==> config.mk <==
export PLATFORM = asap7
export DESIGN_NAME = dmem_arbiter
export DESIGN_NICKNAME = d
export VERILOG_FILES = /design/src/rtl/dmem_arb_pkg.sv /design/src/rtl/dmem_arbiter_rr_pick.sv /design/src/rtl/dmem_arbiter.sv
export SDC_FILE = /design/constraint.sdc
export NUM_CORES = 1
export LEC_CHECK = 0
export ABC_CLOCK_PERIOD_IN_PS = 1035
export BUFFER_PORTS_ARGS = -buffer_cell BUFx4_ASAP7_75t_R
export CAP_MARGIN = 0
export CORE_UTILIZATION = 30
export CORNER = WC
export CTS_CLUSTER_DIAMETER = 20
export DETAILED_ROUTE_END_ITERATION = 6
export PLACE_DENSITY = 0.49
export SYNTH_ARGS = -nofsm -noshare
export SYNTH_HDL_FRONTEND = slang
export SYNTH_SLANG_ARGS = --single-unit
==> constraint.sdc <==
# times in ps, capacitances in fF
create_clock -name clk -period 1035 [get_ports clk]
set_clock_uncertainty 10 [all_clocks]
set_input_delay 207 -clock clk [delete_from_list [all_inputs] [get_ports clk]]
set_output_delay 207 -clock clk [all_outputs]
set_load 0.5 [all_outputs]
==> src/rtl/dmem_arb_pkg.sv <==
// Shared widths and the port-stage entry type for the two-port data-memory arbiter.
package dmem_arb_pkg;

  localparam int NREQ_DEF = 4;
  localparam int AW_DEF   = 8;
  localparam int DW_DEF   = 8;

  typedef struct packed {
    logic              valid;
    logic [1:0]        id;
    logic              we;
    logic [AW_DEF-1:0] addr;
    logic [DW_DEF-1:0] wdata;
  } stage_t;

  localparam stage_t STAGE_EMPTY = '0;

endpackage

==> src/rtl/dmem_arbiter_rr_pick.sv <==
// 4-way rotating-priority first-one finder: scans ptr, ptr+1, ... mod 4 over
// requests not masked by excl and reports the first hit.
module rr_pick (
  input  logic [3:0] req,
  input  logic [3:0] excl,
  input  logic [1:0] ptr,
  output logic       found,
  output logic [1:0] idx,
  output logic [3:0] onehot
);

  logic [3:0] elig;

  always_comb begin
    elig  = req & ~excl;
    found = 1'b0;
    idx   = 2'd0;
    // Walk from the farthest position back so the nearest eligible one wins.
    for (int k = 3; k >= 0; k--) begin
      if (elig[ptr + 2'(k)]) begin
        found = 1'b1;
        idx   = ptr + 2'(k);
      end
    end
    onehot = found ? (4'b0001 << idx) : 4'b0000;
  end

endmodule

==> src/rtl/dmem_arbiter.sv <==
// Four requesters onto two memory ports: round-robin grant of up to two commands
// per cycle, a registered port stage, and a fixed two-cycle read response.
module dmem_arbiter
  import dmem_arb_pkg::*;
#(
  parameter int NREQ = NREQ_DEF,
  parameter int AW   = AW_DEF,
  parameter int DW   = DW_DEF
) (
  input  logic               clk,
  input  logic               rst_n,
  input  logic [NREQ-1:0]    req_valid,
  input  logic [NREQ-1:0]    req_we,
  input  logic [NREQ*AW-1:0] req_addr,
  input  logic [NREQ*DW-1:0] req_wdata,
  output logic [NREQ-1:0]    req_gnt,
  output logic [NREQ-1:0]    rsp_valid,
  output logic [NREQ*DW-1:0] rsp_rdata,
  output logic [AW-1:0]      m1_addr,
  output logic [DW-1:0]      m1_wdata,
  output logic               m1_we,
  output logic               m1_re,
  output logic [AW-1:0]      m2_addr,
  output logic [DW-1:0]      m2_wdata,
  output logic               m2_we,
  output logic               m2_re,
  input  logic [DW-1:0]      m1_rdata,
  input  logic [DW-1:0]      m2_rdata,
  output logic [7:0]         conflict_cnt
);

  logic [1:0]        rr_ptr_q, rr_ptr_d;
  logic [7:0]        conflict_q, conflict_d;
  stage_t            slot1_q, slot1_d, slot2_q, slot2_d;
  logic [NREQ-1:0]   rsp_valid_q, rsp_valid_d;
  logic [NREQ*DW-1:0] rsp_rdata_q, rsp_rdata_d;

  logic [AW-1:0] addr_a  [NREQ];
  logic [DW-1:0] wdata_a [NREQ];

  logic       s1_found, s2_found;
  logic [1:0] s1_idx, s2_idx;
  logic [3:0] s1_gnt, s2_gnt;
  logic [3:0] cmask, excl2;
  logic       conflict_hit;

  always_comb begin
    for (int i = 0; i < NREQ; i++) begin
      addr_a[i]  = req_addr[i*AW +: AW];
      wdata_a[i] = req_wdata[i*DW +: DW];
    end
  end

  rr_pick u_pick1 (
    .req    (req_valid),
    .excl   (4'b0000),
    .ptr    (rr_ptr_q),
    .found  (s1_found),
    .idx    (s1_idx),
    .onehot (s1_gnt)
  );

  // Two writes to one address in one cycle would race in memory; defer the later one.
  always_comb begin
    for (int j = 0; j < NREQ; j++) begin
      cmask[j] = s1_found && req_we[s1_idx] && req_we[j] && (addr_a[j] == addr_a[s1_idx]);
    end
    excl2        = s1_gnt | cmask;
    conflict_hit = |(req_valid & cmask & ~s1_gnt);
  end

  rr_pick u_pick2 (
    .req    (req_valid),
    .excl   (excl2),
    .ptr    (rr_ptr_q),
    .found  (s2_found),
    .idx    (s2_idx),
    .onehot (s2_gnt)
  );

  assign req_gnt = rst_n ? (s1_gnt | s2_gnt) : '0;

  always_comb begin
    rr_ptr_d = rr_ptr_q;
    if (s2_found)      rr_ptr_d = s2_idx + 2'd1;
    else if (s1_found) rr_ptr_d = s1_idx + 2'd1;

    conflict_d = conflict_q;
    if (conflict_hit && conflict_q != 8'hFF) conflict_d = conflict_q + 8'd1;

    slot1_d = STAGE_EMPTY;
    if (s1_found) begin
      slot1_d.valid = 1'b1;
      slot1_d.id    = s1_idx;
      slot1_d.we    = req_we[s1_idx];
      slot1_d.addr  = addr_a[s1_idx];
      slot1_d.wdata = wdata_a[s1_idx];
    end
    slot2_d = STAGE_EMPTY;
    if (s2_found) begin
      slot2_d.valid = 1'b1;
      slot2_d.id    = s2_idx;
      slot2_d.we    = req_we[s2_idx];
      slot2_d.addr  = addr_a[s2_idx];
      slot2_d.wdata = wdata_a[s2_idx];
    end

    // Slots always carry distinct requesters, so the two lanes never collide.
    rsp_valid_d = '0;
    rsp_rdata_d = '0;
    if (slot1_q.valid && !slot1_q.we) begin
      rsp_valid_d[slot1_q.id]                   = 1'b1;
      rsp_rdata_d[int'(slot1_q.id)*DW +: DW]    = m1_rdata;
    end
    if (slot2_q.valid && !slot2_q.we) begin
      rsp_valid_d[slot2_q.id]                   = 1'b1;
      rsp_rdata_d[int'(slot2_q.id)*DW +: DW]    = m2_rdata;
    end
  end

  always_ff @(posedge clk or negedge rst_n) begin
    if (!rst_n) begin
      rr_ptr_q    <= 2'd0;
      conflict_q  <= 8'd0;
      slot1_q     <= STAGE_EMPTY;
      slot2_q     <= STAGE_EMPTY;
      rsp_valid_q <= '0;
      rsp_rdata_q <= '0;
    end else begin
      rr_ptr_q    <= rr_ptr_d;
      conflict_q  <= conflict_d;
      slot1_q     <= slot1_d;
      slot2_q     <= slot2_d;
      rsp_valid_q <= rsp_valid_d;
      rsp_rdata_q <= rsp_rdata_d;
    end
  end

  // Empty slots hold all-zero fields, so the port drive needs no extra gating.
  assign m1_addr      = slot1_q.addr;
  assign m1_wdata     = slot1_q.wdata;
  assign m1_we        = slot1_q.valid & slot1_q.we;
  assign m1_re        = slot1_q.valid & ~slot1_q.we;
  assign m2_addr      = slot2_q.addr;
  assign m2_wdata     = slot2_q.wdata;
  assign m2_we        = slot2_q.valid & slot2_q.we;
  assign m2_re        = slot2_q.valid & ~slot2_q.we;
  assign rsp_valid    = rsp_valid_q;
  assign rsp_rdata    = rsp_rdata_q;
  assign conflict_cnt = conflict_q;

endmodule
==> asap7_excerpts/config.mk <==
# From asap7/config.mk (excerpt)
# A value set with ?= is a default, which the design's own settings replace.
export DONT_USE_CELLS          = *x1p*_ASAP7* *xp*_ASAP7*
export DONT_USE_CELLS          += SDF* ICG*
export IO_PLACER_H             ?= M4
export IO_PLACER_V             ?= M5
export MIN_ROUTING_LAYER       ?= M2
export MIN_CLK_ROUTING_LAYER   ?= M4
export MAX_ROUTING_LAYER       ?= M7
==> asap7_excerpts/tech.lef <==
# From asap7/lef/asap7_tech_1x_201209.lef (excerpt)
LAYER M2
  TYPE ROUTING ;
  DIRECTION HORIZONTAL ;
  WIDTH 0.018 ;
  PITCH 0.045 0.036 ;
END M2
LAYER M3
  TYPE ROUTING ;
  DIRECTION VERTICAL ;
  PITCH 0.036 ;
  WIDTH 0.018 ;
END M3
LAYER M4
  TYPE ROUTING ;
  DIRECTION HORIZONTAL ;
  PITCH 0.048 ;
  WIDTH 0.024 ;
END M4
LAYER M5
  TYPE ROUTING ;
  DIRECTION VERTICAL ;
  PITCH 0.048 ;
  WIDTH 0.024 ;
END M5
LAYER M6
  TYPE ROUTING ;
  DIRECTION HORIZONTAL ;
  PITCH 0.064 ;
  WIDTH 0.032 ;
END M6
LAYER M7
  TYPE ROUTING ;
  DIRECTION VERTICAL ;
  PITCH 0.064 ;
  WIDTH 0.032 ;
  TYPE ROUTING ;
  DIRECTION VERTICAL ;
END M7
# From asap7/lef/asap7sc7p5t_28_R_1x_220121a.lef (excerpt)
SITE asap7sc7p5t
  CLASS CORE ;
  SIZE 0.054 BY 0.270 ;
END asap7sc7p5t
==> asap7_excerpts/setRC.tcl <==
# From asap7/setRC.tcl (excerpt)
# Resistance in kohm and capacitance in fF, per um of wire. Final timing uses extracted values instead.
set_layer_rc -layer M2 -resistance 4.62311E-02 -capacitance 1.84542E-01
set_layer_rc -layer M3 -resistance 3.63251E-02 -capacitance 1.53955E-01
set_layer_rc -layer M4 -resistance 2.03083E-02 -capacitance 1.89434E-01
set_layer_rc -layer M5 -resistance 1.93005E-02 -capacitance 1.71593E-01
set_layer_rc -layer M6 -resistance 1.18619E-02 -capacitance 1.76146E-01
set_layer_rc -layer M7 -resistance 1.25311E-02 -capacitance 1.47030E-01
set_wire_rc -signal -resistance 3.23151E-02 -capacitance 1.73323E-01
set_wire_rc -clock -resistance 5.13971E-02 -capacitance 1.44549E-01
==> asap7_excerpts/cells.lib <==
/* Excerpt of the cell library that the flow read, with its values unchanged. Cells: for some kinds
   of gate, the type with the most total area after synthesis of run 1. Some cells of the worst
   setup path after layout of run 1 are included. Delay tables are given for some arcs of that path.
   Where several tables fit an arc's edges, the slowest sets its delay; tables that set no delay on
   this path are left out. Further tables are examples, with their first few index points only.
   Units and nominal conditions, the same in each file, are given once. Everything else is left out.
   */
/* asap7/lib/NLDM/asap7sc7p5t_AO_RVT_SS_nldm_211120.lib.gz */
library (asap7sc7p5t_AO_RVT_SS_nldm_211120) {
  delay_model : table_lookup;
  capacitive_load_unit (1,ff);
  leakage_power_unit : "1pW";
  time_unit : "1ps";
  voltage_unit : "1V";
  nom_temperature : 100;
  nom_voltage : 0.63;
  operating_conditions (PVT_0P63V_100C) {
    process : 1;
    temperature : 100;
    voltage : 0.63;
  }
  lu_table_template (delay_template_7x7_x1) {
    variable_1 : input_net_transition;
    variable_2 : total_output_net_capacitance;
  }
  cell (AO221x2_ASAP7_75t_R) {
    area : 0.16038;
    pin (Y) {
      direction : output;
      function : "(A1 * A2) + (B1 * B2) + (C)";
      max_capacitance : 92.16;
      timing () {
        related_pin : "A2";
        timing_sense : positive_unate;
        timing_type : combinational;
        when : "(A1 * !B1 * !B2 * !C)";
        cell_rise (delay_template_7x7_x1) {
          index_1 ("5, 10, 20, 40, 80, 160, 320");
          index_2 ("1.44, 2.88, 5.76, 11.52, 23.04, 46.08, 92.16");
          values ( \
            "44.4842, 51.1507, 62.2257, 81.899, 119.376, 193.462, 341.098", \
            "45.8246, 52.4949, 63.5281, 83.177, 120.706, 194.786, 342.424", \
            "48.4465, 55.1301, 66.1704, 85.8324, 123.33, 197.428, 345.065", \
            "53.6908, 60.3045, 71.3353, 91.0038, 128.476, 202.564, 350.197", \
            "63.8557, 70.5085, 81.5542, 101.222, 138.725, 212.831, 360.459", \
            "79.8953, 86.7609, 98.2487, 118.104, 155.69, 229.722, 377.372", \
            "103.796, 111.393, 123.29, 143.527, 181.134, 255.364, 403.251" \
          );
        }
      }
    }
    pin (A1) {
      direction : input;
      capacitance : 0.436488;
    }
    pin (A2) {
      direction : input;
      capacitance : 0.404571;
    }
    pin (B1) {
      direction : input;
      capacitance : 0.483565;
    }
    pin (B2) {
      direction : input;
      capacitance : 0.450588;
    }
    pin (C) {
      direction : input;
      capacitance : 0.447812;
    }
  }
}
/* asap7/lib/NLDM/asap7sc7p5t_INVBUF_RVT_SS_nldm_220122.lib.gz */
library (asap7sc7p5t_INVBUF_RVT_SS_nldm_211120) {
  lu_table_template (delay_template_7x7_x1) {
    variable_1 : input_net_transition;
    variable_2 : total_output_net_capacitance;
  }
  cell (BUFx2_ASAP7_75t_R) {
    area : 0.0729;
    leakage_power () {
      value : 1885.9;
    }
    pin (Y) {
      direction : output;
      function : "A";
      max_capacitance : 92.16;
    }
    pin (A) {
      direction : input;
      capacitance : 0.5065;
    }
  }
  cell (BUFx6f_ASAP7_75t_R) {
    area : 0.1458;
    pin (Y) {
      direction : output;
      function : "A";
      max_capacitance : 184.32;
      timing () {
        related_pin : "A";
        timing_sense : positive_unate;
        timing_type : combinational;
        cell_fall (delay_template_7x7_x1) {
          index_1 ("5, 10, 20, 40, 80, 160, 320");
          index_2 ("2.88, 5.76, 11.52, 23.04, 46.08, 92.16, 184.32");
          values ( \
            "23.4347, 26.8166, 32.4494, 42.4492, 61.4884, 99.0754, 174.014", \
            "25.3251, 28.6431, 34.2268, 44.2316, 63.2571, 100.827, 175.808", \
            "28.8082, 32.1925, 37.8381, 47.8333, 66.8814, 104.484, 179.415", \
            "35.6888, 39.0962, 44.7122, 54.6717, 73.7153, 111.175, 186.126", \
            "45.8207, 49.4843, 55.4354, 65.6246, 84.6795, 122.125, 197.015", \
            "59.1864, 63.2342, 69.599, 80.1976, 99.4632, 136.81, 211.456", \
            "76.2117, 80.7925, 87.8708, 99.0524, 118.571, 156.154, 230.7" \
          );
        }
      }
    }
    pin (A) {
      direction : input;
      capacitance : 1.11924;
    }
  }
  cell (INVx1_ASAP7_75t_R) {
    area : 0.04374;
    leakage_power () {
      value : 707.158;
    }
    pin (Y) {
      direction : output;
      function : "!A";
      max_capacitance : 46.08;
    }
    pin (A) {
      direction : input;
      capacitance : 0.578766;
    }
  }
}
/* asap7/lib/NLDM/asap7sc7p5t_OA_RVT_SS_nldm_211120.lib.gz */
library (asap7sc7p5t_OA_RVT_SS_nldm_211120) {
  cell (OA211x2_ASAP7_75t_R) {
    area : 0.11664;
    leakage_power () {
      value : 2244.72;
    }
    pin (Y) {
      direction : output;
      function : "(A1 * B * C) + (A2 * B * C)";
      max_capacitance : 92.16;
    }
    pin (A1) {
      direction : input;
      capacitance : 0.452518;
    }
    pin (A2) {
      direction : input;
      capacitance : 0.481403;
    }
    pin (B) {
      direction : input;
      capacitance : 0.364942;
    }
    pin (C) {
      direction : input;
      capacitance : 0.375156;
    }
  }
}
/* asap7/lib/NLDM/asap7sc7p5t_SEQ_RVT_SS_nldm_220123.lib */
library (asap7sc7p5t_SEQ_RVT_SS_nldm_220123) {
  power_lut_template (passive_power_template_7x1) {
    variable_1 : input_transition_time;
  }
  cell (DFFASRHQNx1_ASAP7_75t_R) {
    area : 0.37908;
    leakage_power () {
      value : 4004.39;
    }
    pin (QN) {
      direction : output;
      function : "IQN";
      max_capacitance : 46.08;
    }
    pin (CLK) {
      direction : input;
      capacitance : 0.433982;
      internal_power () {
        when : "(!D * !RESETN * !SETN * !QN)";
        rise_power (passive_power_template_7x1) {
          index_1 ("5, 10, 20");
          values ( \
            "0.212268, 0.210696, 0.208206" \
          );
        }
      }
    }
    pin (D) {
      direction : input;
      capacitance : 0.527811;
    }
    pin (RESETN) {
      direction : input;
      capacitance : 0.704025;
    }
    pin (SETN) {
      direction : input;
      capacitance : 1.02641;
    }
    ff (IQN,IQNN) {
      clear : "!SETN";
      clocked_on : "CLK";
      next_state : "!D";
      preset : "!RESETN";
    }
  }
}
/* asap7/lib/NLDM/asap7sc7p5t_SIMPLE_RVT_SS_nldm_211120.lib.gz */
library (asap7sc7p5t_SIMPLE_RVT_SS_nldm_211120) {
  cell (AND2x2_ASAP7_75t_R) {
    area : 0.08748;
    leakage_power () {
      value : 2258.46;
    }
    pin (Y) {
      direction : output;
      function : "(A * B)";
      max_capacitance : 92.16;
    }
    pin (A) {
      direction : input;
      capacitance : 0.447496;
    }
    pin (B) {
      direction : input;
      capacitance : 0.490388;
    }
  }
}
Use of the excerpt's cells after synthesis of run 1:

Cells by type
* DFFASRHQNx1: count 86, total area 32.601 um^2
* BUFx2: count 140, total area 10.206 um^2
* AND2x2: count 110, total area 9.623 um^2
* INVx1: count 115, total area 5.030 um^2
* OA211x2: count 43, total area 5.016 um^2
* BUFx6f: count 6, total area 0.875 um^2
* other types (37): count 400, total area 44.659 um^2
* total: count 900, total area 108.009 um^2

Cell delays on the worst setup path of the routed design of run 1:

With extracted wires. A load is pins plus wire; the timer also models wire resistance, so a delay can differ from the table's value at that load.

* path kind: input -> output
* input arrival: 207.0 ps

Arc by arc
* BUFx4: timing arc A to Y, transitions fall to fall, wire delay to the input 0.1 ps, input slew 0.3 ps, fanout 4, output load 3.19 fF, arc delay 38.7 ps
* INVx1: timing arc A to Y, transitions fall to rise, wire delay to the input 0.4 ps, input slew 21.3 ps, fanout 4, output load 2.35 fF, arc delay 26.3 ps
* BUFx2: timing arc A to Y, transitions rise to rise, wire delay to the input 0.3 ps, input slew 39.4 ps, fanout 2, output load 1.92 fF, arc delay 38.2 ps
* AO221x2: timing arc A2 to Y, transitions rise to rise, wire delay to the input 0.1 ps, input slew 20.6 ps, fanout 7, output load 10.74 fF, arc delay 81.5 ps
* INVx3: timing arc A to Y, transitions rise to fall, wire delay to the input 3.3 ps, input slew 93.0 ps, fanout 6, output load 6.50 fF, arc delay 39.7 ps
* AND2x2: timing arc B to Y, transitions fall to fall, wire delay to the input 0.8 ps, input slew 44.7 ps, fanout 3, output load 2.88 fF, arc delay 46.7 ps
* AO221x1: timing arc B1 to Y, transitions fall to fall, wire delay to the input 0.5 ps, input slew 23.2 ps, fanout 1, output load 0.61 fF, arc delay 44.8 ps
* AO221x1: timing arc B1 to Y, transitions fall to fall, wire delay to the input 0.1 ps, input slew 17.8 ps, fanout 1, output load 1.58 fF, arc delay 50.5 ps
* OR4x1: timing arc C to Y, transitions fall to fall, wire delay to the input 0.3 ps, input slew 28.0 ps, fanout 3, output load 2.08 fF, arc delay 70.7 ps
* AND2x2: timing arc A to Y, transitions fall to fall, wire delay to the input 0.3 ps, input slew 37.2 ps, fanout 2, output load 1.20 fF, arc delay 40.5 ps
* OR3x1: timing arc A to Y, transitions fall to fall, wire delay to the input 0.1 ps, input slew 14.4 ps, fanout 1, output load 1.23 fF, arc delay 45.8 ps
* OAI21x1: timing arc B to Y, transitions fall to rise, wire delay to the input 0.1 ps, input slew 23.9 ps, fanout 6, output load 4.71 fF, arc delay 28.2 ps
* BUFx3: timing arc A to Y, transitions rise to rise, wire delay to the input 0.4 ps, input slew 78.9 ps, fanout 1, output load 1.08 fF, arc delay 42.3 ps
* OAI21x1: timing arc A1 to Y, transitions rise to fall, wire delay to the input 0.1 ps, input slew 14.8 ps, fanout 1, output load 1.39 fF, arc delay 16.3 ps
* AND2x2: timing arc B to Y, transitions fall to fall, wire delay to the input 0.2 ps, input slew 23.0 ps, fanout 1, output load 1.24 fF, arc delay 34.1 ps
* BUFx6f: timing arc A to Y, transitions fall to fall, wire delay to the input 0.1 ps, input slew 18.4 ps, fanout 1, output load 0.85 fF, arc delay 25.9 ps

* arrival time: 884.4 ps
* data required time: 818.0 ps
* slack: -66.4 ps

==> results.cfg, run 1 <==
[setup_path]
path_common_cell = AND2x2
worst-r2r-setup-slack_ps = 49
setup.worst_path.end_class = primary output
cp.depth = 16
critPathMaxFanout = 7
crit_chain = BUFx4 > INVx1 > BUFx2 > AO221x2 > INVx3 > AND2x2 > AO221x1 > AO221x1 > OR4x1 > AND2x2 > OR3x1 > OAI21x1 > BUFx3 > OAI21x1 > AND2x2 > BUFx6f
worstPathBufferInverterCount = 6
crit_slowest_cell = AO221x2
max_stage_delay_ps = 82
reg2reg_from = rr_ptr_q[1]$_DFFE_PN0P_
critical_path_class = primary input to primary output
regToRegEndpoint = m2_addr[3]$_DFF_PN0_
required_ps = 818
ff2ff_path_depth = 19
crit_family = simple AND/OR/NAND/NOR gates
critPathArrivalTime_ps = 884
critPathLaunchType = primary input

[place]
placed_cell_area_um2 = 130
dp_hpwl_um = 2500
place.gp.congestion = 0.591
placement.io_buffers = 173

[global_routing]
grt_util_m3_pct = 17.8
m2_usage_pct = 20.4
busiest_layer = M2
grt_pass1_vias = 8170
grt_max_degree = 53
gr-total-overflow = 0
grtUsageTotal_pct = 8.86
grt_pass1_wl_um = 4740
grt_use_m4_pct = 2.33

[sta]
finalHoldViolations = 0
max-slew-margin-rel_pct = 41.5
setup_ws_ps = -66.4
holdWs_ps = 76.5
setup_violations = 4
grt_setup_unrepaired = true
min_period_ps = 1101
finalSetupTns_ps = -255
drv_slew = 0
max_freq_mhz = 908
worstMarginPinSlew_ps = 187
post-route-period-util_pct = 106

[worst_hold_path]
min-delay-start = conflict_cnt[7]$_DFFE_PN0P_
holdCritPathClass = register to register
min_to = conflict_cnt[7]$_DFFE_PN0P_
holdPathStages = 1

[detailed_routing]
route.m3.wl_um = 1540
vias = 8875
ant_nets = 0
wl_per_cell_um = 2.55
wl_m2_um = 1280
via_per_inst = 6.97
routed_wl_um = 3250
wl_m4_um = 296
drt_first_pass_iters = 4
drt_iter0_markers = 194
drc = 0

[synthesis]
avgSynthCellArea_um2 = 0.120
async_reset_ff_share_pct = 100
synth_area_um2 = 108
ys_warn_count = 1
synthCells = 900
netlist-cell-type-count = 43
seq_area_frac_synth_pct = 30.2
synth_ff_type = DFFASRHQNx1
ys_seq_elements = 86

[finish]
n_antenna_cell = 0
layout.nets = 1221
fillCellCount = 1862
areaGrowthSynthToFinish_pct = 23.2
drive_above_1_share_pct = 47.9
fin_util_pct = 37.8
final_area_um2 = 133

[clock_tree]
postCtsHoldBufs = 0
numCtsBuffers = 9
clock_path_buffers = 2
cts_tree = done
clkLatencyLatePin_ps = 95
clock-sinks = 86
clockRootBuffer = BUFx4
htreeDepth = 3
clk_pin_slew_ps = 38

[floorplanning]
ios = 174
coreArea_um2 = 352
chipWidth_um = 21.0
start_util_pct = 30.7
rows = 69
dieArea_um2 = 440
die_h_um = 21.0

[job]
cap_violations = 0

[pwr]
irDropWorstVdd_mv = 1.13
total_power_w = 0.000577
cellLeakagePower_nw = 1450
power_density_nw_per_um2 = 4340

[outcome]
failed_checks = setup timing
outcome = finished, violations left
per-layer routing:
layer / share of wire, % / vias up
M7: 0 / -
M6: 0 / 0
M5: 3.9 / 0
M4: 9.1 / 102
M3: 47 / 543
M2: 39 / 4854
M1: - / 3376
metrics by stage:
step,setup WS [ps],instances
6_report,-66.4,1273
5_1_grt,-89.7,1273
4_1_cts,-69.3,1270
3_5_place_dp,-87.7,1242
3_3_place_gp,-85.7,1242
2_1_floorplan,-12.4,985
where the power goes:
group / leakage [nW] / internal [W] / switching (W)
Clock: 21.9 / 0.0000157 / 0.0000257
Sequential: 196 / 0.000118 / 0.0000114
Combinational: 1230 / 0.000223 / 0.000182
Total: 1450 / 0.000357 / 0.000219
cell type report:
| class | instances | area [um2] | area share [%] |
|---|---|---|---|
| timing repair inverter | 1 | 0.0729 | 0.0548 |
| sequential | 86 | 32.6 | 24.5 |
| tie | 86 | 3.76 | 2.83 |
| inverter | 119 | 5.38 | 4.04 |
| clock inverter | 3 | 0.262 | 0.197 |
| timing repair buffer | 298 | 28.3 | 21.3 |
| multi-input combinational | 530 | 57.5 | 43.2 |
| clock buffer | 12 | 1.14 | 0.855 |
| tap | 138 | 4.02 | 3.02 |
worst max-delay path by stage:
stage | from | to | slack (ps)
6_report | req_valid[3] | req_gnt[3] | -66
5_1_grt | rr_ptr_q[1]$_DFFE_PN0P_ | req_gnt[3] | -90
4_1_cts | rr_ptr_q[1]$_DFFE_PN0P_ | req_gnt[2] | -69
3_5_place_dp | req_valid[1] | req_gnt[1] | -88
3_3_place_gp | req_valid[1] | req_gnt[1] | -86
2_1_floorplan | req_valid[0] | req_gnt[2] | -12
worst register-to-register path: stages, from the launching register on:
cell	delay, ps
DFFASRHQNx1	105
BUFx6f	40
AND2x4	29
AO21x1	36
AO221x2	86
BUFx6f	48
AND3x1	24
OR4x1	62
AO221x1	54
OR4x1	68
BUFx3	40
AOI211x1	25
AO211x2	53
INVx3	15
BUFx2	28
BUFx2	27
BUFx3	67
AND2x2	61
OR3x1	43
OA211x2	60
cells by family (layout without fill, tap and decap cells):
| kind of cell | Yosys count | in the layout | share of synthesized area [%] |
|---|---|---|---|
| xor+xnor | 30 | 30 | 4.45 |
| simple gates | 282 | 282 | 24.2 |
| compound gates | 218 | 218 | 24.3 |
| flops | 86 | 86 | 30.2 |
| buf+inv | 283 | 433 | 16.8 |
| other cells | 1 | 86 | 0.0405 |
cells in the final DEF, fill, tap and decap left out, types with 3 or more instances in the layout:
master and instances:
BUFx4 177, INVx1 114, AND2x2 107, BUFx2 94, DFFASRHQNx1 86, TIEHIx1 86
AO21x1 56, OR3x1 49, OA211x2 43, AO32x1 40, AND4x1 27, NAND2x1 24
XNOR2x2 23, AND3x1 18, NOR2x1 17, BUFx6f 17, BUFx3 17, OR4x1 16
OA21x2 16, OAI21x1 14, OA31x2 10, XOR2x2 7, AO22x1 6, NOR3x1 6
AND5x1 6, AOI22x1 5, AO221x1 5, AOI211x1 5, AOI21x1 5, AND2x4 4
AO31x2 3, INVx3 3, BUFx4f 3
flip-flops by register name, indices dropped and copies added, names as in the netlist:
| signal | flops |
|---|---|
| m1_addr | 8 |
| conflict_cnt | 8 |
| m2_addr | 8 |
| rsp_valid | 4 |
| m2_wdata | 8 |
| rsp_rdata | 32 |
| m1_wdata | 8 |
| slot1_q | 4 |
| rr_ptr_q | 2 |
| slot2_q | 4 |
synthesized netlist by cell type, drive strengths merged (6+ instances only):
| cell type | number | area (um2) |
|---|---|---|
| OR4 | 16 | 1.63 |
| NOR2 | 17 | 1.49 |
| AO22 | 6 | 0.787 |
| AO32 | 40 | 4.67 |
| AO221 | 6 | 0.875 |
| DFFASRHQN | 86 | 32.6 |
| BUF | 164 | 12.8 |
| NOR3 | 6 | 0.962 |
| XOR2 | 7 | 1.12 |
| XNOR2 | 23 | 3.69 |
| AND3 | 18 | 1.57 |
| OA211 | 43 | 5.02 |
| AO21 | 56 | 4.90 |
| AND4 | 27 | 2.76 |
| AND2 | 111 | 9.77 |
| AND5 | 6 | 0.700 |
| OA31 | 10 | 2.19 |
| OA21 | 16 | 1.63 |
| OR3 | 50 | 4.37 |
| INV | 119 | 5.34 |
| NAND2 | 26 | 2.27 |
| OAI21 | 14 | 1.63 |
timing repair:
item                       in CTS  in global routing
pin swaps                      12                  8
setup endpoints to repair       4                  4
setup buffers                  12                  3
cloned                          1                  0
resized for setup              25                 10
(Power assumes the default switching activity.)
==> run 2, diff against run 1 <==
--- a/config.mk
+++ b/config.mk
@@ -8,11 +8,11 @@
 export ABC_CLOCK_PERIOD_IN_PS = 1035
 export BUFFER_PORTS_ARGS = -buffer_cell BUFx4_ASAP7_75t_R
 export CAP_MARGIN = 0
-export CORE_UTILIZATION = 30
+export CORE_UTILIZATION = 40
 export CORNER = WC
 export CTS_CLUSTER_DIAMETER = 20
 export DETAILED_ROUTE_END_ITERATION = 6
-export PLACE_DENSITY = 0.49
+export PLACE_DENSITY = 0.62
 export SYNTH_ARGS = -nofsm -noshare
 export SYNTH_HDL_FRONTEND = slang
 export SYNTH_SLANG_ARGS = --single-unit
==> run 2 against run 1 <==
Compared with the run above:
- the run still ends with setup timing unresolved
- critical path depth rose by 1
- non-clock buffer count fell by 8
- register-to-register slack improved by 44 ps
- utilization rose by 12 points
- wire length fell by 11%
- hold slack got worse by 0.58 ps
- setup slack improved by 9.3 ps
- largest power group unchanged
==> results.cfg, run 2 (synthesis gave the netlist of run 1 again) <==
[outcome]
outcome = finished, violations left
failed_checks = setup timing

[global_routing]
gr-total-overflow = 0
grtUsageTotal_pct = 10.0
grt_util_m3_pct = 20.0
busiest_layer = M2
grt_use_m4_pct = 2.84
grt_max_degree = 52
grt_pass1_vias = 7943
m2_usage_pct = 23.3
grt_pass1_wl_um = 4350

[setup_path]
max_stage_delay_ps = 80
critPathMaxFanout = 7
critical_path_class = primary input to primary output
critPathArrivalTime_ps = 875
regToRegEndpoint = m2_wdata[7]$_DFF_PN0_
critPathLaunchType = primary input
ff2ff_path_depth = 17
required_ps = 818
setup.worst_path.end_class = primary output
reg2reg_from = rr_ptr_q[1]$_DFFE_PN0P_
crit_chain = BUFx4 > INVx2 > BUFx3 > AO221x2 > BUFx6f > BUFx2 > NAND2x1 > AO32x1 > AO211x2 > OR4x1 > BUFx3 > AOI211x1 > AO211x2 > BUFx3 > AO21x1 > AND2x2 > BUFx6f
crit_slowest_cell = AO221x2
path_common_cell = BUFx3
worst-r2r-setup-slack_ps = 93

[clock_tree]
clkLatencyLatePin_ps = 96
clock-sinks = 86
clock_path_buffers = 2
postCtsHoldBufs = 0
htreeDepth = 3
cts_tree = done
clockRootBuffer = BUFx4
clk_pin_slew_ps = 40
numCtsBuffers = 9

[floorplanning]
dieArea_um2 = 340
rows = 60
die_h_um = 18.4
coreArea_um2 = 265
ios = 174
chipWidth_um = 18.4
start_util_pct = 40.7

[sta]
finalSetupTns_ps = -212
min_period_ps = 1092
setup_ws_ps = -57.1
finalHoldViolations = 0
max-slew-margin-rel_pct = 30.8
drv_slew = 0
worstMarginPinSlew_ps = 221
setup_violations = 4
grt_setup_unrepaired = true
max_freq_mhz = 916
post-route-period-util_pct = 106

[detailed_routing]
ant_nets = 0
via_per_inst = 7.06
drc = 0
wl_per_cell_um = 2.31
vias = 8810
drt_first_pass_iters = 4
routed_wl_um = 2880
drt_iter0_markers = 235

[finish]
areaGrowthSynthToFinish_pct = 23.3
layout_commonest_cell = BUFx4
drive_above_1_share_pct = 47.9
most-common-layout-cells = BUFx4 (177), INVx1 (112), AND2x2 (107)
n_antenna_cell = 0
fin_cells = 1248
largest_register_ffs = 32
fillCellCount = 1481
layout.nets = 1213

[place]
placement.io_buffers = 173
place.gp.congestion = 0.588
dp.cells = 1211
dp_slack_ps = -80.4
dp_hpwl_um = 2220

[pwr]
irDropWorstVdd_mv = 1.86
power_density_nw_per_um2 = 4340
cellLeakagePower_nw = 1460

[job]
cap_violations = 0

[worst_hold_path]
min-delay-start = conflict_cnt[7]$_DFFE_PN0P_
min_to = conflict_cnt[7]$_DFFE_PN0P_
holdPathStages = 1
holdCritPathClass = register to register
## run 2: cell count changes in the layout (fill, tap and decap cells not counted), sizes merged
cell	before	now
BUF	310	299
INV	123	126
CKINVDC	0	1
## run 2: layout make-up
class | instances | area [um2] | area share, %
clock inverter | 7 | 0.889 | 0.668
timing repair inverter | 1 | 0.0729 | 0.0547
timing repair buffer | 290 | 28.3 | 21.2
multi-input combinational | 530 | 57.7 | 43.3
clock buffer | 9 | 0.919 | 0.690
tap | 120 | 3.50 | 2.63
tie | 86 | 3.76 | 2.82
sequential | 86 | 32.6 | 24.5
inverter | 119 | 5.47 | 4.11
## run 2: layer usage
| layer | vias to the layer above | share of wire (%) | wire length (um) |
|---|---|---|---|
| M6 | 0 | 0 | 0 |
| M2 | 4755 | 38 | 1080 |
| M5 | 0 | 4.2 | 122 |
| M1 | 3361 | - | - |
| M4 | 102 | 10 | 298 |
| M3 | 592 | 48 | 1380 |
| M7 | - | 0 | 0 |
## run 2: how the worst max path moves through the flow
stage / slack, ps / startpoint / depth (start not counted) / to
2_1_floorplan: -12 / req_valid[0] / 17 / req_gnt[2]
3_3_place_gp: -73 / req_valid[1] / 17 / req_gnt[1]
3_5_place_dp: -80 / req_valid[1] / 17 / req_gnt[1]
4_1_cts: -57 / rr_ptr_q[1]$_DFFE_PN0P_ / 16 / req_gnt[1]
5_1_grt: -82 / rr_ptr_q[1]$_DFFE_PN0P_ / 16 / req_gnt[1]
6_report: -57 / req_valid[3] / 17 / req_gnt[1]
## run 2: stage by stage
stage | hold slack, ps | utilization, % | area, um2 | power, W
detailed placement | 75.8 | 48.3 | 128 | 0.000514
finish | 75.9 | 50.2 | 133 | 0.000578
CTS | 74.9 | 50.1 | 133 | 0.000577
floorplan | 71.9 | - | 112 | 0.000457
global placement | 75.8 | 48.3 | 128 | 0.000513
global route | 79.9 | 50.2 | 133 | 0.000603
## run 2: power breakdown
group          switching [W]  internal [W]
clock network      0.0000289     0.0000156
logic               0.000177      0.000225
registers          0.0000117      0.000118
## run 2: timing repair
action / 4_1_cts / 5_1_grt
resized for setup: 45 / 5
endpoints found under the setup margin: 4 / 4
cloned: 3 / 0
setup buffers: 13 / 5
pin swaps: 19 / 7
## run 2: worst max-delay path, delay by kind of cell
family          cells  cell delay [ps]
compound gates      6              269
buf+inv             8              272
simple gates        3              120
==> run 3, diff against run 2 <==
--- a/config.mk
+++ b/config.mk
@@ -8,11 +8,13 @@
 export ABC_CLOCK_PERIOD_IN_PS = 1035
 export BUFFER_PORTS_ARGS = -buffer_cell BUFx4_ASAP7_75t_R
 export CAP_MARGIN = 0
-export CORE_UTILIZATION = 40
+export CELL_PAD_IN_SITES_DETAIL_PLACEMENT = 0
+export CELL_PAD_IN_SITES_GLOBAL_PLACEMENT = 1
+export CORE_UTILIZATION = 39
 export CORNER = WC
 export CTS_CLUSTER_DIAMETER = 20
 export DETAILED_ROUTE_END_ITERATION = 6
-export PLACE_DENSITY = 0.62
+export PLACE_DENSITY = 0.75
 export SYNTH_ARGS = -nofsm -noshare
 export SYNTH_HDL_FRONTEND = slang
 export SYNTH_SLANG_ARGS = --single-unit
==> run 3 against run 2 <==
Compared with the run above:
- the flow still finishes with violations (setup timing)
- flip-flop and latch count unchanged
- first-iteration DRC count increased by 0.43%
- highest routed layer unchanged
- via count fell by 1.2%
- sequential share of layout area increased by 0.43 points
==> results.cfg, run 3 (synthesis gave the netlist of run 1 again) <==
[finish]
areaGrowthSynthToFinish_pct = 21.2
layout.nets = 1203
most-common-layout-cells = BUFx4 (178), INVx1 (114), AND2x2 (109)
fillCellCount = 1485
fin_util_pct = 47.9
largest_register_ffs = 32
n_antenna_cell = 0
layout_commonest_cell = BUFx4
final_area_um2 = 131
fin_cells = 1238
drive_above_1_share_pct = 47.1

[sta]
worstMarginPinSlew_ps = 207
drv_slew = 0
finalHoldViolations = 0
setup_violations = 4
min_period_ps = 1108
post-route-period-util_pct = 107
grt_setup_unrepaired = true
max-slew-margin-rel_pct = 35.3
max_freq_mhz = 902
setup_ws_ps = -73.3

[setup_path]
reg2reg_from = rr_ptr_q[1]$_DFFE_PN0P_
worst-r2r-setup-slack_ps = 54
required_ps = 818
critPathLaunchType = register
setup.worst_path.end_class = primary output
critPathLaunch = rr_ptr_q[1]$_DFFE_PN0P_
critPathMaxFanout = 5
critical_path_class = register to primary output
regToRegEndpoint = m2_addr[0]$_DFF_PN0_
critPathArrivalTime_ps = 891
ff2ff_path_depth = 18

[floorplanning]
start_util_pct = 39.6
coreArea_um2 = 273
dieArea_um2 = 347
rows = 61
die_h_um = 18.6
chipWidth_um = 18.6
ios = 174

[clock_tree]
cts_tree = done
numCtsBuffers = 9
clk_pin_slew_ps = 39
postCtsHoldBufs = 0
htreeDepth = 3
clockRootBuffer = BUFx4
clock_path_buffers = 2
clock-sinks = 86
clkLatencyLatePin_ps = 94

[detailed_routing]
via_per_inst = 7.03
routed_wl_um = 2860
wl_per_cell_um = 2.31
drc = 0
drt_first_pass_iters = 4
vias = 8700
drt_iter0_markers = 236
ant_nets = 0

[place]
dp_hpwl_um = 2250
dp_slack_ps = -67.6
dp.cells = 1216
place.gp.congestion = 0.607
placement.io_buffers = 173
placed_cell_area_um2 = 128

[outcome]
failed_checks = setup timing
outcome = finished, violations left

[global_routing]
grt_max_degree = 48
grt_pass1_wl_um = 4280
grt_pass1_vias = 7850
grtUsageTotal_pct = 9.86
gr-total-overflow = 0

[worst_hold_path]
holdCritPathClass = register to register
min-delay-start = conflict_cnt[7]$_DFFE_PN0P_
holdPathStages = 1
min_to = conflict_cnt[7]$_DFFE_PN0P_

[pwr]
cellLeakagePower_nw = 1420
irDropWorstVdd_mv = 2.00
total_power_w = 0.000566
power_density_nw_per_um2 = 4320

[job]
cap_violations = 0
[run 3: worst max path at each step]
| stage | to | slack, ps | depth (start not counted) |
|---|---|---|---|
| 6_report | req_gnt[0] | -73 | 15 |
| 4_1_cts | req_gnt[0] | -76 | 14 |
| 3_3_place_gp | req_gnt[0] | -66 | 16 |
| 2_1_floorplan | req_gnt[2] | -12 | 17 |
| 5_1_grt | req_gnt[1] | -106 | 16 |
| 3_5_place_dp | req_gnt[0] | -68 | 15 |
[run 3: per-stage QoR]
| stage | hold slack [ps] | TNS [ps] |
|---|---|---|
| after floorplan | 71.9 | -19.5 |
| after detailed placement | 75.8 | -581 |
| after CTS | 75.3 | -293 |
| after global routing | 77.0 | -406 |
| final | 74.8 | -283 |
| after global placement | 75.9 | -558 |
[run 3: power breakdown]
part | internal, W | switching [W] | total [W]
Clock | 0.0000179 | 0.0000235 | 0.0000414
Combinational | 0.000216 | 0.000176 | 0.000393
Sequential | 0.000119 | 0.0000120 | 0.000131
[run 3: metal layers]
metal  routed length, um  GRT usage, %  part of all wire [%]  vias up
M1                     -             -                     -     3339
M2                  1080          23.2                    38     4636
M3                  1370          19.6                    48      615
M4                   292          2.25                    10      110
M5                   121          3.17                   4.2        0
M6                     0             0                     0        0
M7                     0             0                     0        -
[run 3: repair_timing]
action,in CTS,in global routing
gates resized for setup,2,17
gates cloned,1,0
pin swaps,0,15
endpoints found under the setup margin,4,4
setup buffers,3,4
[run 3: cell type report]
type	instances	area (um2)	area share, %
Clock buffer	13	1.34	1.02
Sequential cell	86	32.6	24.9
Multi-Input combinational cell	530	57.5	43.9
Timing Repair Buffer	281	26.7	20.4
Tie cell	86	3.76	2.87
Inverter	119	5.37	4.10
Tap cell	122	3.56	2.72
Clock inverter	1	0.0729	0.0557
[run 3: critical path, cell delays in order, from the launching register on]
cell	delay (ps)
DFFASRHQNx1	119
BUFx3	46
AND3x4	40
OR3x1	53
OR3x2	78
BUFx6f	41
AND3x1	29
OR4x1	58
AND3x1	24
OA211x2	56
AO21x1	45
OA21x2	41
OAI21x1	42
AO33x2	59
AND2x2	33
BUFx4f	27
